**config.mk**
```make
export PLATFORM = ihp-sg13g2
export DESIGN_NAME = acia_rx_flat
export DESIGN_NICKNAME = d
export VERILOG_FILES = /design/src/rtl/acia_rx_if.sv /design/src/rtl/acia_rx.sv /design/src/flat_wrapper.sv
export SDC_FILE = /design/constraint.sdc
export NUM_CORES = 1
export LEC_CHECK = 0
export ABC_AREA = 1
export BUFFER_PORTS_ARGS = -buffer_cell sg13g2_buf_2
export CAP_MARGIN = 25
export CORE_MARGIN = 20
export CORE_UTILIZATION = 44
export CTS_CLUSTER_DIAMETER = 80
export DETAILED_ROUTE_END_ITERATION = 6
export GPL_TIMING_DRIVEN = 0
export HOLD_SLACK_MARGIN = 0.15
export SLEW_MARGIN = 5
export SYNTH_ARGS = -nofsm -noshare
export SYNTH_HDL_FRONTEND = slang
export SYNTH_SLANG_ARGS = --single-unit
```
**constraint.sdc**
```tcl
create_clock -name xtli -period 1.3 [get_ports xtli]
set_input_delay 0.195 -clock xtli [delete_from_list [all_inputs] [get_ports xtli]]
set_output_delay 0.195 -clock xtli [all_outputs]
set_load 0.02 [all_outputs]
```
**src/rtl/acia_rx_if.sv**
```systemverilog
// Bus bundle between the 6551 receive datapath and its register/status block.
// Line-side controls and the CPU read strobe come in; received word and status go out.
interface acia_rx_if;
    // Handshake: rdrf is the "word valid" flag. It stays high until the CPU
    // accepts the word with a single-cycle rd_ack pulse. rd_ack while rdrf=0
    // is harmless. rdrf drops on the cycle after an rd_ack with no word completing.
    logic       baud16_tick;
    logic       rx_en;
    logic       rxd;
    logic [1:0] wl;
    logic       par_en;
    logic [1:0] par_mode;
    logic       rd_ack;
    logic [7:0] rx_data;
    logic       rdrf;
    logic       overrun;
    logic       framing_err;
    logic       parity_err;
    logic       rx_busy;
    logic [2:0] state_dbg;

    modport master (
        output baud16_tick, rx_en, rxd, wl, par_en, par_mode, rd_ack,
        input  rx_data, rdrf, overrun, framing_err, parity_err, rx_busy, state_dbg
    );

    modport slave (
        input  baud16_tick, rx_en, rxd, wl, par_en, par_mode, rd_ack,
        output rx_data, rdrf, overrun, framing_err, parity_err, rx_busy, state_dbg
    );
endinterface

```
**src/rtl/acia_rx.sv**
```systemverilog
// 6551 ACIA receiver: 16x-oversampled UART deserialiser producing the
// receive data register and its RDRF/overrun/framing/parity status bits.
module acia_rx #(
    parameter int SYNC_STAGES = 2,
    parameter int MID_SAMPLE  = 7
) (
    input  logic       xtli,
    input  logic       reset,
    acia_rx_if.slave   bus
);

    typedef enum logic [2:0] {
        IDLE       = 3'd0,
        START      = 3'd1,
        DATA       = 3'd2,
        PARITY     = 3'd3,
        STOP       = 3'd4,
        BREAK_WAIT = 3'd5
    } state_t;

    state_t state, state_next;

    logic [SYNC_STAGES-1:0] sync_q;
    logic                   rxd_s;

    logic [3:0] tick_cnt;
    logic [2:0] bit_cnt;
    logic [7:0] shift_q;
    logic [1:0] wl_q;
    logic       par_en_q;
    logic [1:0] par_mode_q;
    logic       par_err_q;

    logic [7:0] rx_data_q;
    logic       rdrf_q;
    logic       overrun_q;
    logic       framing_q;
    logic       parity_q;

    logic mid_tick;
    logic bit_tick;
    logic last_bit;
    logic frame_go;
    logic complete;
    logic par_bad;

    // Line is idle-high, so the synchroniser resets to 1 to avoid a phantom start bit.
    always_ff @(posedge xtli or posedge reset) begin
        if (reset) begin
            sync_q <= '1;
        end else begin
            sync_q <= {sync_q[SYNC_STAGES-2:0], bus.rxd};
        end
    end

    assign rxd_s = sync_q[SYNC_STAGES-1];

    // State register
    always_ff @(posedge xtli or posedge reset) begin
        if (reset) begin
            state <= IDLE;
        end else begin
            state <= state_next;
        end
    end

    // Next-state logic
    always_comb begin
        state_next = state;
        case (state)
            IDLE:       if (!rxd_s) state_next = START;
            START:      if (mid_tick) state_next = rxd_s ? IDLE : DATA;
            DATA:       if (bit_tick && last_bit) state_next = par_en_q ? PARITY : STOP;
            PARITY:     if (bit_tick) state_next = STOP;
            STOP:       if (bit_tick) state_next = rxd_s ? IDLE : BREAK_WAIT;
            BREAK_WAIT: if (rxd_s) state_next = IDLE;
            default:    state_next = IDLE;
        endcase
        if (!bus.rx_en) begin
            state_next = IDLE;
        end
    end

    // Output / strobe logic
    always_comb begin
        mid_tick      = bus.baud16_tick && (tick_cnt == 4'(MID_SAMPLE));
        bit_tick      = bus.baud16_tick && (tick_cnt == 4'd15);
        frame_go      = (state == START) && mid_tick && !rxd_s && bus.rx_en;
        complete      = (state == STOP) && bit_tick && bus.rx_en;
        bus.rx_busy   = (state != IDLE);
        bus.state_dbg = state;
    end

    // Word length 8/7/6/5 maps to last bit index 7/6/5/4.
    assign last_bit = (bit_cnt == (3'd7 - {1'b0, wl_q}));

    always_comb begin
        par_bad = 1'b0;
        case (par_mode_q)
            2'b00: par_bad = ((^shift_q) ^ rxd_s) != 1'b1;
            2'b01: par_bad = ((^shift_q) ^ rxd_s) != 1'b0;
            2'b10: par_bad = !rxd_s;
            2'b11: par_bad = rxd_s;
            default: par_bad = 1'b0;
        endcase
    end

    // Tick counter restarts at every state entry so each state times its own samples.
    always_ff @(posedge xtli or posedge reset) begin
        if (reset) begin
            tick_cnt <= 4'd0;
        end else if (state_next != state || state == IDLE) begin
            tick_cnt <= 4'd0;
        end else if (bus.baud16_tick) begin
            tick_cnt <= tick_cnt + 4'd1;
        end
    end

    // Frame datapath; format is captured on START->DATA so mid-frame writes cannot disturb it.
    always_ff @(posedge xtli or posedge reset) begin
        if (reset) begin
            wl_q       <= 2'd0;
            par_en_q   <= 1'b0;
            par_mode_q <= 2'd0;
            shift_q    <= 8'd0;
            bit_cnt    <= 3'd0;
            par_err_q  <= 1'b0;
        end else if (frame_go) begin
            wl_q       <= bus.wl;
            par_en_q   <= bus.par_en;
            par_mode_q <= bus.par_mode;
            shift_q    <= 8'd0;
            bit_cnt    <= 3'd0;
            par_err_q  <= 1'b0;
        end else if (state == DATA && bit_tick) begin
            shift_q[bit_cnt] <= rxd_s;
            bit_cnt          <= bit_cnt + 3'd1;
        end else if (state == PARITY && bit_tick) begin
            par_err_q <= par_bad;
        end
    end

    // Receive data register and status
    always_ff @(posedge xtli or posedge reset) begin
        if (reset) begin
            rx_data_q <= 8'd0;
            rdrf_q    <= 1'b0;
            overrun_q <= 1'b0;
            framing_q <= 1'b0;
            parity_q  <= 1'b0;
        end else if (complete) begin
            if (!rdrf_q || bus.rd_ack) begin
                rx_data_q <= shift_q;
                framing_q <= !rxd_s;
                parity_q  <= par_err_q;
                rdrf_q    <= 1'b1;
                if (bus.rd_ack) begin
                    overrun_q <= 1'b0;
                end
            end else begin
                overrun_q <= 1'b1;
            end
        end else if (bus.rd_ack) begin
            rdrf_q    <= 1'b0;
            overrun_q <= 1'b0;
        end
    end

    assign bus.rx_data     = rx_data_q;
    assign bus.rdrf        = rdrf_q;
    assign bus.overrun     = overrun_q;
    assign bus.framing_err = framing_q;
    assign bus.parity_err  = parity_q;

endmodule

```
**src/flat_wrapper.sv**
```systemverilog
// flat-port wrapper written by rule: the top's interface ports become plain ports
module acia_rx_flat 
#(
    parameter int SYNC_STAGES = 2,
    parameter int MID_SAMPLE  = 7
)
  (xtli, reset, bus_baud16_tick, bus_rx_en, bus_rxd, bus_wl, bus_par_en, bus_par_mode, bus_rd_ack, bus_rx_data, bus_rdrf, bus_overrun, bus_framing_err, bus_parity_err, bus_rx_busy, bus_state_dbg);
  acia_rx_if bus_i ();
  input  logic xtli;
  input  logic reset;
  input wire logic [$bits(bus_i.baud16_tick)-1:0] bus_baud16_tick;
  input wire logic [$bits(bus_i.rx_en)-1:0] bus_rx_en;
  input wire logic [$bits(bus_i.rxd)-1:0] bus_rxd;
  input wire logic [$bits(bus_i.wl)-1:0] bus_wl;
  input wire logic [$bits(bus_i.par_en)-1:0] bus_par_en;
  input wire logic [$bits(bus_i.par_mode)-1:0] bus_par_mode;
  input wire logic [$bits(bus_i.rd_ack)-1:0] bus_rd_ack;
  output wire logic [$bits(bus_i.rx_data)-1:0] bus_rx_data;
  output wire logic [$bits(bus_i.rdrf)-1:0] bus_rdrf;
  output wire logic [$bits(bus_i.overrun)-1:0] bus_overrun;
  output wire logic [$bits(bus_i.framing_err)-1:0] bus_framing_err;
  output wire logic [$bits(bus_i.parity_err)-1:0] bus_parity_err;
  output wire logic [$bits(bus_i.rx_busy)-1:0] bus_rx_busy;
  output wire logic [$bits(bus_i.state_dbg)-1:0] bus_state_dbg;
  assign bus_i.baud16_tick = bus_baud16_tick;
  assign bus_i.rx_en = bus_rx_en;
  assign bus_i.rxd = bus_rxd;
  assign bus_i.wl = bus_wl;
  assign bus_i.par_en = bus_par_en;
  assign bus_i.par_mode = bus_par_mode;
  assign bus_i.rd_ack = bus_rd_ack;
  assign bus_rx_data = bus_i.rx_data;
  assign bus_rdrf = bus_i.rdrf;
  assign bus_overrun = bus_i.overrun;
  assign bus_framing_err = bus_i.framing_err;
  assign bus_parity_err = bus_i.parity_err;
  assign bus_rx_busy = bus_i.rx_busy;
  assign bus_state_dbg = bus_i.state_dbg;
  acia_rx #(.SYNC_STAGES(SYNC_STAGES), .MID_SAMPLE(MID_SAMPLE)) u_core (.xtli(xtli), .reset(reset), .bus(bus_i));
endmodule
```
==> Yosys cells after proc, flatten, opt, wreduce, memory -nomap -nowiden <==
Index checks and enable logic that the tools add are counted.
{ "word_totals": {"input_bits": 11, "ff_bits": 38, "wordCells": 91, "output_inout_bits": 16} }
{ "op_classes": {"n_lt_le_gt_ge": 2, "add_sub_neg": 3, "reduce_logical": 26, "n_eq_ne": 14, "n_bitwise": 2, "muxes": 30} }
{ "op_table": {"columns": ["operator", "count"], "rows": [
  ["3-bit two-way mux", 11],
  ["3-bit one-hot mux with 6 select lines", 1],
  ["8-bit two-way mux", 2],
  ["1-bit logical AND", 11],
  ["1-bit two-way mux", 10],
  ["8-bit bitwise mux", 1],
  ["4-bit two-way mux", 2],
  ["2-bit nonzero test", 4],
  ["8-bit XOR reduction", 1],
  ["3-bit by 2-bit equality test with 1-bit output, second input constant", 2],
  ["3-bit equality test, second input constant", 2],
  ["2-bit AND reduction", 3],
  ["4-bit by 1-bit adder with 4-bit output, second input constant", 1],
  ["2-bit equality test, second input constant", 2],
  ["4-bit by 3-bit equality test with 1-bit output, second input constant", 1],
  ["4-bit equality test, second input constant", 1],
  ["3-bit by 4-bit less-than comparator with 1-bit output, second input constant", 1],
  ["1-bit one-hot mux with 4 select lines", 1],
  ["3-bit by 1-bit adder with 3-bit output, second input constant", 1],
  ["1-bit demux with 3-bit select", 1],
  ["3-bit by 1-bit equality test with 1-bit output, second input constant", 1],
  ["3-bit equality test", 1],
  ["3-bit by 1-bit greater-or-equal comparator with 1-bit output, second input constant", 1],
  ["3-bit zero test", 1],
  ["12 further kinds", 14]
]} }

==> Logic depth before layout (Yosys ltp) <==
Gate-level depths: netlist of the first run.
{ "depth": {"word_depth": 9, "ltp_mapped": 12, "depth_no_buf": 12} }

==> Least setup slack after synthesis of the first run <==
Ideal clock, no wire load.
{ "synth_path": {"kind": "flip-flop to flip-flop", "from": "reg u_core.state[1] (netlist: u_core.bus.state_dbg[1])", "to": "reg u_core.tick_cnt[0]", "path_stages_with_launch": 12, "period_less_slack_ps": 1169, "required_ps": 1167, "path_slack_ps": 131, "n_path_buf": 0, "setup_ps": 133, "t_arrival_ps": 1036, "path_cell_list": "dfrbpq_1 > nor2_1 > nand2_1 > nor2_1 > nor2_1 > nand2_2 > nor2b_2 > nand3_1 > nand2_1 > nand2_1 > nand3_1 > nor3_1"} }
{ "synth_via": {"elab_chain_len": 6, "word_cells_on_any_way": 18, "cone_classes": "6 x eq/ne; 9 x mux; 3 x reduce/logical"} }
{ "synth_lines": {"columns": ["element", "line_no", "rtl"], "rows": [
  ["from (decl)", "acia_rx.sv:21", "state_t state, state_next;"],
  ["from (signal assigned)", "acia_rx.sv:63", "state <= state_next;"],
  ["3-bit equality test, or another cell as far along", "acia_rx.sv:70", "case (state)"],
  ["3-bit one-hot mux with 6 select lines", "acia_rx.sv:70", null],
  ["3-bit two-way mux", "acia_rx.sv:79", "if (!bus.rx_en) begin"],
  ["3-bit != test", "acia_rx.sv:112", "end else if (state_next != state || state == IDLE) begin"],
  ["1-bit logical OR *", "acia_rx.sv:112", null],
  ["4-bit two-way mux / 2-bit nonzero test (equally long branches)", null, null],
  ["to (signal assigned)", "acia_rx.sv:115", "tick_cnt <= tick_cnt + 4'd1;"],
  ["to (decl)", "acia_rx.sv:26", "logic [3:0] tick_cnt;"]
]} }
Mark *: on every way between the ends. The rest lies on a longest branch, timed or not.
A chain may end at the register's enable or synchronous reset.

==> Final worst setup path of the first run <==
{ "layout_path": {"from": "reg u_core.tick_cnt[0]", "to": "reg u_core.parity_q (netlist: u_core.bus.parity_err)"} }
{ "layout_via": {"elab_chain_len": 5} }
{ "layout_lines": {"columns": ["element", "line_no", "rtl"], "rows": [
  ["4-bit equality test", "acia_rx.sv:87", "bit_tick = bus.baud16_tick && (tick_cnt == 4'd15);"],
  ["1-bit logical AND", "acia_rx.sv:87", null],
  ["1-bit logical AND (2 in a row)", "acia_rx.sv:89", "complete = (state == STOP) && bit_tick && bus.rx_en;"],
  ["2-bit AND reduction (no line)", null, null],
  ["to (signal assigned)", "acia_rx.sv:155", "parity_q <= par_err_q;"],
  ["to (decl)", "acia_rx.sv:38", "logic parity_q;"]
]} }
Every way passes these cells.

==> metrics.yaml, run 1 <==
detailed_routing:
  vias_per_cell: 5.42
  dr.first_iter.drc_count: 38
  metal2_length_mm: 2.98
  totalWireLength_mm: 5.82
  dr_wl_metal3_mm: 2.75
  ant_nets: 0
  wl_metal4_um: 97
  vias: 1533
  drc: 0
  dr.pass1.iters: 4
  wl_per_cell_um: 20.6
grt:
  grt_pass1_vias: 1598
  gr-usage-all-layers_pct: 5.05
  grt_max_degree: 9
  grt_overflow: 0
  grt_pass1_wl_mm: 9.45
  antenna_found_initial: 0
synthesis:
  post_synth_xor_area_fraction_pct: 4.42
  ys_ff_latch: 38
  yosys.area_share.simple_pct: 24.2
  synth_most_common_cell: "dfrbpq_1"
  synth_comb_area_leader: "simple AND/OR/NAND/NOR gates"
  syn_avg_cell_area_um2: 16.4
  ys_warn_count: 1
  yosys-top-cells-count: "dfrbpq_1 (38), nand2_1 (36), inv_1 (25), nand3_1 (20)"
  ys_types: 29
  synthMuxAreaShare_pct: 6.52
  syn-instance-count: 220
  synth_top_area_cell: "dfrbpq_1"
  synth_area_mm2: 0.00362
  synthTopCellsByArea: "dfrbpq_1 (51%), nand2_1 (7.2%), mux2_1 (6.5%)"
  synth_top_flop_cell: "dfrbpq_1"
  synth_compound_area_share_pct: 5.57
  yosysTopAreaCellShare_pct: 51.5
  synth-seq-area-share_pct: 51.5
  synth_nets: 231
die:
  num_rows: 23
  ioPinCount: 27
  dieArea_mm2: 0.0171
  design.core.area_mm2: 0.00785
  die_w_um: 131
  well_tap_count: 0
  start_util_pct: 46.1
  die_y_um: 131
sta:
  rsz0062_at_grt: "true"
  fmax_mhz: 837
  tns_ns: 0
  fin_skew_ns: 0.00370
  period_minus_slack_ns: 1.20
  setup_viol_count_final: 0
  drv_slew: 0
  slew_headroom_pct: 90.1
  drv_fanout: 0
  hold_viol: 0
  timing.final.crit_share_pct: 92.0
  worstMarginPinSlew_ns: 0.248
  setup_ws_ns: 0.105
cts:
  clock_latency_ns: 0.22
  clockBufferDepth: 2
  htreeDepth: 3
  path_clk_slew_ns: 0.04
  clock-sinks: 38
  cts_tree: "done"
  cts_made_buffers: 9
  cts_root_buf: "buf_4"
layout:
  synthToLayoutAreaGrowth_pct: 19.9
  design_area_mm2: 0.00433
  utilization_pct: 55.2
  drive_gt1_share_pct: 28.6
  final_cells: 283
  fin_nets: 294
  n_antenna_cell: 0
placed_design:
  port-buffer-count: 26
  dp_cells: 256
  dp_slack_ns: -0.133
  place_hpwl_mm: 4.39
  place_area_mm2: 0.00392
  routabilityCongestion: 0.514
power:
  power_frac_comb_pct: 4.6
  power-per-cell-area_mw_per_mm2: 507
  p_leak_nw: 245
  vdd_drop_max_mv: 3.51
  pwr-share-clk_pct: 23.4
  p_sw_share_pct: 14.3
  switching_power_uw: 314
  p_seq_share_pct: 72.0
  p_int_mw: 1.88
critical_path:
  ff2ff_path_depth: 9
  cp-end-kind: "flip-flop"
  r2r_setup_slack_ns: 0.10
  crit_slowest_cell: "dfrbpq_2"
  crit_top_cell: "nand2_2"
  startpoint_type: "flip-flop"
  slowest_delay_ns: 0.21
  crit_buf_inv: 3
  crit_path_max_fanout: 8
  required_ns: 1.41
  cp.arrival_ns: 1.30
  crit_family: "simple AND/OR/NAND/NOR gates"
  crit_chain: "nand2_2 > nor2_2 > nand2_2 > inv_4 > and3_1 > nand2_2 > buf_4 > buf_4 > mux2_1"
  r2r_end: "u_core.bus.parity_err$_DFFE_PP0P_"
  worstReg2RegStart: "u_core.tick_cnt[0]$_DFFE_PP0P_"
  critPathKind: "reg2reg"
min_path:
  hp-start: "bus_rx_en"
  hold_depth: 3
  hold_class: "in2reg"
  timing.hold.worst_endpoint: "u_core.bus.state_dbg[2]$_DFF_PP0_"
run:
  cap_violations: 0
run_status:
  status: "completed"
## flip-flops by register name (all words and copies together) (netlist names)
name and cells:
u_core.bus.state_dbg 3, u_core.bit_cnt 3, u_core.bus.overrun 1, u_core.bus.parity_err 1
u_core.sync_q 2, u_core.bus.rdrf 1, u_core.shift_q 8, u_core.par_mode_q 2
u_core.par_err_q 1, u_core.par_en_q 1, u_core.wl_q 2, u_core.bus.rx_data 8
u_core.tick_cnt 4, u_core.bus.framing_err 1
## worst reg2reg max path, stage delays in order (launching register included)
cell	delay, ns
dfrbpq_2	0.21
nand2_2	0.06
nor2_2	0.08
nand2_2	0.12
inv_4	0.06
and3_1	0.14
nand2_2	0.08
buf_4	0.10
buf_4	0.10
mux2_1	0.14
## repair_timing
item | 4_1_cts | 5_1_grt
resized for setup | 4 | 18
endpoints found under the setup margin | 14 | 21
setup buffers | 2 | 8
hold endpoints to repair | 7 | 0
pin swaps | 1 | 6
hold buffers | 7 | 0
## cell type report
| cell class | instances | area, um^2 |
|---|---|---|
| clock buffers | 9 | 131 |
| inverters | 32 | 207 |
| flip-flops and latches | 38 | 1870 |
| plain buffers | 4 | 59.9 |
| multi-input cells | 145 | 1510 |
| repair buffers | 53 | 544 |
| fillers | 428 | 3510 |
| clock inverters | 2 | 10.9 |
## how the worst max path moves through the flow
stage                                                 start                                end  slack, ns  cells after the start
after detailed placement      u_core.bit_cnt[0]$_DFFE_PP0P_     u_core.tick_cnt[0]$_DFFE_PP0P_      -0.13                     12
after CTS                    u_core.tick_cnt[0]$_DFFE_PP0P_  u_core.bus.rx_data[7]$_DFFE_PP0P_      0.001                      9
final                        u_core.tick_cnt[0]$_DFFE_PP0P_  u_core.bus.parity_err$_DFFE_PP0P_       0.10                      9
after global routing         u_core.tick_cnt[0]$_DFFE_PP0P_     u_core.tick_cnt[2]$_DFFE_PP0P_     -0.009                     11
after floorplan           u_core.bus.state_dbg[1]$_DFF_PP0_     u_core.tick_cnt[0]$_DFFE_PP0P_       0.13                     11
after global placement                                reset      u_core.shift_q[7]$_DFFE_PP0P_      -0.08                      2
## through the flow
stage | hold slack, ns | power, mW
after floorplan | 0.184 | 1.64
after global placement | 0.186 | 1.67
after detailed placement | 0.189 | 1.67
after CTS | 0.164 | 2.21
after global routing | 0.162 | 2.28
final | 0.180 | 2.20
## cell families (layout without fill, tap and decap cells)
group           count (synthesis)  after routing
simple gates                  100            100
xor+xnor                       11             11
mux                            13             13
buf+inv                        37            100
compound gates                 21             21
flops                          38             38
## layer usage
layer	vias up	part of all wire, %	global-route usage [%]
Metal5	-	0	0
Metal4	0	1.7	0
Metal3	15	47	8.22
Metal2	645	51	12.5
Metal1	873	-	-
## cell usage in the layout (no fill, tap or decap), types with 11 or more instances in the layout
master and n:
dfrbpq_1 33, inv_1 26, buf_4 15, buf_2 28, nand3_1 20, mux2_1 13, o21ai_1 11, buf_1 14
nand2_1 34
## power by group through the flow
stage	sequential, mW	combinational (mW)	clock (mW)
2_1_floorplan	1.60	0.0403	0
3_3_place_gp	1.60	0.0666	0
3_5_place_dp	1.60	0.0731	0
4_1_cts	1.58	0.0923	0.540
5_1_grt	1.58	0.111	0.584
6_report	1.58	0.101	0.514
Power figures use the tool's default switching activity.
==> inputs of run 2 (changes only) <==
CTS_BUF_LIST = sg13g2_buf_8   (was not set)
MAX_ROUTING_LAYER = Metal4   (was not set)
==> run 2 against run 1 <==
  * Critical path depth up 4
  * Hold slack improved by 0.019 ns
  * Non-clock buffer count decreased by 2
  * Sequential power about the same
  * Via count increased by 1.0%
  * Maximum frequency fell by 1.2%
  * Worst setup slack worse by 0.014 ns
  * Die area unchanged
  * Global-route usage increased by 1.8 points
  * Critical path type unchanged
  * Critical endpoint is now u_core.tick_cnt[3]$_DFFE_PP0P_
==> metrics.yaml, run 2 (synthesis gave the netlist of run 1 again) <==
run_status:
  status: "completed"
min_path:
  hold_class: "reg2reg"
  hold_depth: 0  # -3
  hp-start: "u_core.sync_q[0]$_DFF_PP1_"
  timing.hold.worst_endpoint: "u_core.sync_q[1]$_DFF_PP1_"
critical_path:
  cp-end-kind: "flip-flop"
  crit_buf_inv: 4  # +1
  slowest_delay_ns: 0.19  # -0.02 ns
  startpoint_type: "flip-flop"
  crit_top_cell: "nand2_2"
  crit_slowest_cell: "dfrbpq_1"
  critPathKind: "reg2reg"
  r2r_setup_slack_ns: 0.09  # about the same
  crit_family: "simple AND/OR/NAND/NOR gates"
  crit_path_max_fanout: 8  # unchanged
  ff2ff_path_depth: 13  # +4
  r2r_end: "u_core.tick_cnt[3]$_DFFE_PP0P_"
  required_ns: 1.34  # -0.07 ns
  crit_chain: "buf_8 > buf_16 > inv_2 > nand2b_1 > nand2_2 > nor2b_2 > nand3_1 > nand2_2 > nand2_2 > nand2_1 > nand3_1 > buf_4 > nor3_1"
  critPathLaunch: "u_core.bit_cnt[0]$_DFFE_PP0P_"
  worstReg2RegStart: "u_core.bit_cnt[0]$_DFFE_PP0P_"
  cp.arrival_ns: 1.25  # -0.05 ns
layout:
  n_antenna_cell: 0  # unchanged
  synthToLayoutAreaGrowth_pct: 21.1
  final_cell_mix: "nand2_1 (33), dfrbpq_1 (33), buf_2 (29)"
  drive_gt1_share_pct: 28.8  # +0.20 points
  fin_nets: 292  # -0.68%
  utilization_pct: 55.8  # +0.55 points
sta:
  drv_fanout: 0  # unchanged
  fin_skew_ns: 0.00416  # +0.000468 ns
  setup_ws_ns: 0.0905  # -0.0141 ns
  period_minus_slack_ns: 1.21  # +0.0141 ns
  drv_slew: 0  # unchanged
  hold_viol: 0  # unchanged
  worstMarginPinSlew_ns: 0.241  # -0.00757 ns
  tns_ns: 0  # unchanged
  timing.final.crit_share_pct: 93.0  # +1.1 points
  fmax_mhz: 827  # -1.2%
  setup_viol_count_final: 0  # unchanged
  rsz0062_at_grt: "true"
  slew_headroom_pct: 90.4  # +0.30 points
detailed_routing:
  dr.first_iter.drc_count: 33  # -13%
  ant_nets: 0  # unchanged
  dr.pass1.iters: 4  # unchanged
  vias_per_cell: 5.51  # +1.8%
  drc: 0  # unchanged
  wl_per_cell_um: 20.7  # +0.50%
  wl_metal4_um: 50  # -48%
  dr_wl_metal3_mm: 2.74  # -0.33%
  metal2_length_mm: 3.02  # +1.5%
  vias: 1549  # +1.0%
  totalWireLength_mm: 5.81  # -0.21%
grt:
  grt_pass1_wl_mm: 9.36  # -0.98%
  antenna_found_initial: 0  # unchanged
  grt_max_degree: 9  # unchanged
  grt_pass1_vias: 1603  # +0.31%
  gr-usage-all-layers_pct: 6.90  # +1.8 points
  grt_overflow: 0  # unchanged
die:
  well_tap_count: 0  # unchanged
  start_util_pct: 46.1  # unchanged
  die_y_um: 131  # unchanged
  ioPinCount: 27  # unchanged
  design.core.area_mm2: 0.00785  # unchanged
  dieArea_mm2: 0.0171  # unchanged
  num_rows: 23  # unchanged
  die_w_um: 131  # unchanged
power:
  p_leak_nw: 245  # about the same
  vdd_drop_max_mv: 5.95  # +69%
  power-per-cell-area_mw_per_mm2: 569  # +12%
cts:
  clock_latency_ns: 0.17  # -0.05 ns
  htreeDepth: 3  # unchanged
  clockBufferDepth: 2  # unchanged
  cts_made_buffers: 9  # unchanged
  cts_tree: "done"
  path_clk_slew_ns: 0.03  # about the same
  cts_root_buf: "buf_8"
  clock-sinks: 38  # unchanged
placed_design:
  routabilityCongestion: 0.621  # +21%
  place_hpwl_mm: 4.39  # unchanged
  dp_slack_ns: -0.133  # unchanged
  port-buffer-count: 26  # unchanged
run:
  cap_violations: 0  # unchanged
[run 2: worst max path at each step]
stage	end	cells after the start	slack, ns
after global routing	u_core.tick_cnt[2]$_DFFE_PP0P_	11	-0.02
after detailed placement	u_core.tick_cnt[0]$_DFFE_PP0P_	12	-0.13
after global placement	u_core.shift_q[7]$_DFFE_PP0P_	2	-0.08
after floorplan	u_core.tick_cnt[0]$_DFFE_PP0P_	11	0.13
final	u_core.tick_cnt[3]$_DFFE_PP0P_	13	0.09
after CTS	u_core.shift_q[6]$_DFFE_PP0P_	8	0.002
[run 2: timing repair]
item | in CTS | in global routing
pin swaps | 1 | 6
endpoints found under the setup margin | 13 | 22
hold buffers | 2 | 0
setup buffers | 2 | 10
endpoints found under the hold margin | 2 | 0
gates resized for setup | 3 | 18
[run 2: layer usage]
| layer | up-vias | global-route usage, % | part of all wire, % |
|---|---|---|---|
| Metal3 | 12 | 8.26 | 47 |
| Metal1 | 868 | - | - |
| Metal5 | - | - | 0 |
| Metal4 | 0 | 0 | 0.86 |
| Metal2 | 669 | 12.0 | 52 |
[run 2: through the flow]
step | hold WS (ns) | area [um^2] | cells | total power, mW
finish | 0.199 | 4380 | 281 | 2.49
global route | 0.209 | 4380 | 281 | 2.56
CTS | 0.196 | 4220 | 271 | 2.50
detailed placement | 0.189 | 3920 | 256 | 1.67
global placement | 0.186 | 3850 | 246 | 1.67
floorplan | 0.184 | 3620 | 220 | 1.64
[run 2: layout make-up]
class,instances,area (um^2)
fillers,422,3470
clock inverters,2,10.9
plain buffers,5,78.0
repair buffers,50,492
flip-flops and latches,38,1870
clock buffers,9,212
inverters,32,207
multi-input cells,145,1510
[run 2: report_power, final]
group | switching (mW) | total, mW | internal (mW)
Combinational | 0.0514 | 0.0913 | 0.0399
Sequential | 0.00534 | 1.59 | 1.58
Clock | 0.302 | 0.815 | 0.512
Total | 0.359 | 2.49 | 2.13
==> inputs of run 3 (changes only) <==
CORE_ASPECT_RATIO = 1.1   (was not set)
CTS_BUF_LIST = sg13g2_buf_2 sg13g2_buf_4 sg13g2_buf_8   (was sg13g2_buf_8)
PLACE_DENSITY_LB_ADDON = 0.12   (was not set)
==> run 3 against run 2 <==
  * Cell area shrank 0.12%
  * Cell count grew 1.1%
  * Maximum frequency shrank 1.7%
  * Register-to-register slack got worse by 0.02 ns
  * Count of clock-buffer cells in the layout stayed put
  * Critical path depth is 1 lower
  * Non-clock buffer count up 3
  * Sequential power hardly changed
==> metrics.yaml, run 3 (synthesis gave the netlist of run 1 again) <==
sta:
  rsz0062_at_grt: "true"
  slew_headroom_pct: 90.3  # about the same
  hold_viol: 0  # unchanged
  drv_slew: 0  # unchanged
  fin_skew_ns: 0.00441  # +0.000248 ns
  setup_viol_count_final: 0  # unchanged
  period_minus_slack_ns: 1.23  # +0.0208 ns
  timing.final.crit_share_pct: 94.6  # +1.6 points
  worstMarginPinSlew_ns: 0.243  # +0.00194 ns
  drv_fanout: 0  # unchanged
  fmax_mhz: 813  # -1.7%
  hold_ws_ns: 0.169  # -0.0303 ns
cts:
  cts_made_buffers: 9  # unchanged
  path_clk_slew_ns: 0.04  # about the same
  clockBufferDepth: 2  # unchanged
  clock-sinks: 38  # unchanged
  clock_latency_ns: 0.23  # +0.06 ns
  htreeDepth: 3  # unchanged
  cts_tree: "done"
  cts_root_buf: "buf_4"
critical_path:
  crit_family: "simple AND/OR/NAND/NOR gates"
  startpoint_type: "flip-flop"
  cp.arrival_ns: 1.33  # +0.08 ns
  crit_buf_inv: 2  # -2
  crit_slowest_cell: "dfrbpq_2"
  required_ns: 1.40  # +0.06 ns
  critPathKind: "reg2reg"
  crit_path_max_fanout: 5  # -3
  critPathLaunch: "u_core.tick_cnt[0]$_DFFE_PP0P_"
  cp-end-kind: "flip-flop"
  slowest_delay_ns: 0.21  # +0.02 ns
  crit_chain: "nand2_2 > nor2_2 > nand2_2 > buf_1 > nand2_2 > nand3_1 > nand3_1 > nand2_1 > nand2_1 > nand3_1 > buf_4 > nor3_2"
  worstReg2RegStart: "u_core.tick_cnt[0]$_DFFE_PP0P_"
die:
  ioPinCount: 27  # unchanged
  well_tap_count: 0  # unchanged
  die_w_um: 126  # -3.2%
  dieArea_mm2: 0.0171  # about the same
  start_util_pct: 46.4  # +0.30 points
  design.core.area_mm2: 0.00779  # -0.65%
  num_rows: 24  # +4.3%
  die_y_um: 135  # +3.4%
grt:
  grt_pass1_wl_mm: 9.92  # +6.0%
  grt_max_degree: 9  # unchanged
  grt_pass1_vias: 1704  # +6.3%
  gr-usage-all-layers_pct: 7.45  # +0.56 points
  grt_overflow: 0  # unchanged
  antenna_found_initial: 0  # unchanged
detailed_routing:
  dr_wl_metal3_mm: 2.83  # +3.1%
  metal2_length_mm: 3.22  # +6.7%
  drc: 0  # unchanged
  vias: 1557  # +0.52%
  wl_per_cell_um: 21.6  # +4.6%
  dr.first_iter.drc_count: 53  # +61%
  ant_nets: 0  # unchanged
  wl_metal4_um: 95  # +90%
  dr.pass1.iters: 4  # unchanged
  vias_per_cell: 5.48  # -0.55%
  totalWireLength_mm: 6.14  # +5.7%
power:
  vdd_drop_max_mv: 3.66  # -39%
  power-per-cell-area_mw_per_mm2: 503  # -12%
  fin_total_pwr_mw: 2.20  # -12%
  p_leak_nw: 236  # -3.6%
run:
  cap_violations: 0  # unchanged
min_path:
  hp-start: "bus_rx_en"
  hold_class: "in2reg"
layout:
  fillers: 442  # +4.7%
  utilization_pct: 56.1  # +0.29 points
  fin_nets: 295  # +1.0%
  final_cell_mix: "nand2_1 (31), dfrbpq_1 (31), buf_2 (28)"
  n_antenna_cell: 0  # unchanged
  final_cells: 284  # +1.1%
  drive_gt1_share_pct: 30.6  # +1.8 points
  synthToLayoutAreaGrowth_pct: 20.9
  design_area_mm2: 0.00437  # -0.12%
placed_design:
  place_area_mm2: 0.00392  # unchanged
  routabilityCongestion: 0.587  # -5.4%
  port-buffer-count: 26  # unchanged
  place_hpwl_mm: 4.50  # +2.4%
  dp_cells: 256  # unchanged
run_status:
  status: "completed"
==> run 3: worst paths after layout <==
path,end,slack (ns),cells after the start
max in group asynchronous,u_core.bus.framing_err$_DFFE_PP0P_,0.40,5
min in group asynchronous,u_core.shift_q[5]$_DFFE_PP0P_,0.34,3
setup / recovery,u_core.tick_cnt[1]$_DFFE_PP0P_,0.07,12
setup reg to reg,u_core.tick_cnt[1]$_DFFE_PP0P_,0.07,12
hold / removal,u_core.bus.state_dbg[1]$_DFF_PP0_,0.17,3
hold reg to reg,u_core.sync_q[1]$_DFF_PP1_,0.20,0
==> run 3: layout make-up <==
class / instances / area, um^2 / share of cell area (%)
buffer: 5 / 83.5 / 1.91
clock buffer: 9 / 131 / 2.99
clock inverter: 2 / 10.9 / 0.249
inverter: 32 / 207 / 4.73
multi-input combinational: 145 / 1520 / 34.8
sequential: 38 / 1870 / 42.9
timing repair buffer: 53 / 544 / 12.4
==> run 3: worst min-delay path: stages <==
cell and delay, ns:
buf_2 0.10, nand2_2 0.05, inv_1 0.02
==> run 3: timing repair <==
action / in CTS / in global routing
setup buffers: 5 / 5
pin swaps: 3 / 6
setup endpoints to repair: 12 / 19
gates cloned: 0 / 0
endpoints found under the hold margin: 6 / 1
resized for setup: 6 / 20
hold buffers: 6 / 1
==> run 3: per-stage QoR <==
stage,setup slack (ns),TNS (ns)
floorplan,0.131,0
global placement,-0.0991,-3.52
detailed placement,-0.159,-1.39
CTS,0.00201,0
global route,-0.0343,-0.125
finish,0.0696,0
==> run 3: report_power, final <==
part           internal (mW)  switching, mW
Sequential              1.58        0.00528
Combinational         0.0466         0.0525
Clock                  0.258          0.262
==> run 3: per-layer routing <==
layer | global-route usage [%] | part of all wire, % | vias to the layer above
Metal1 | - | - | 865
Metal2 | 13.4 | 52 | 683
Metal3 | 8.56 | 46 | 9
Metal4 | 0 | 1.5 | 0
Metal5 | - | 0 | -
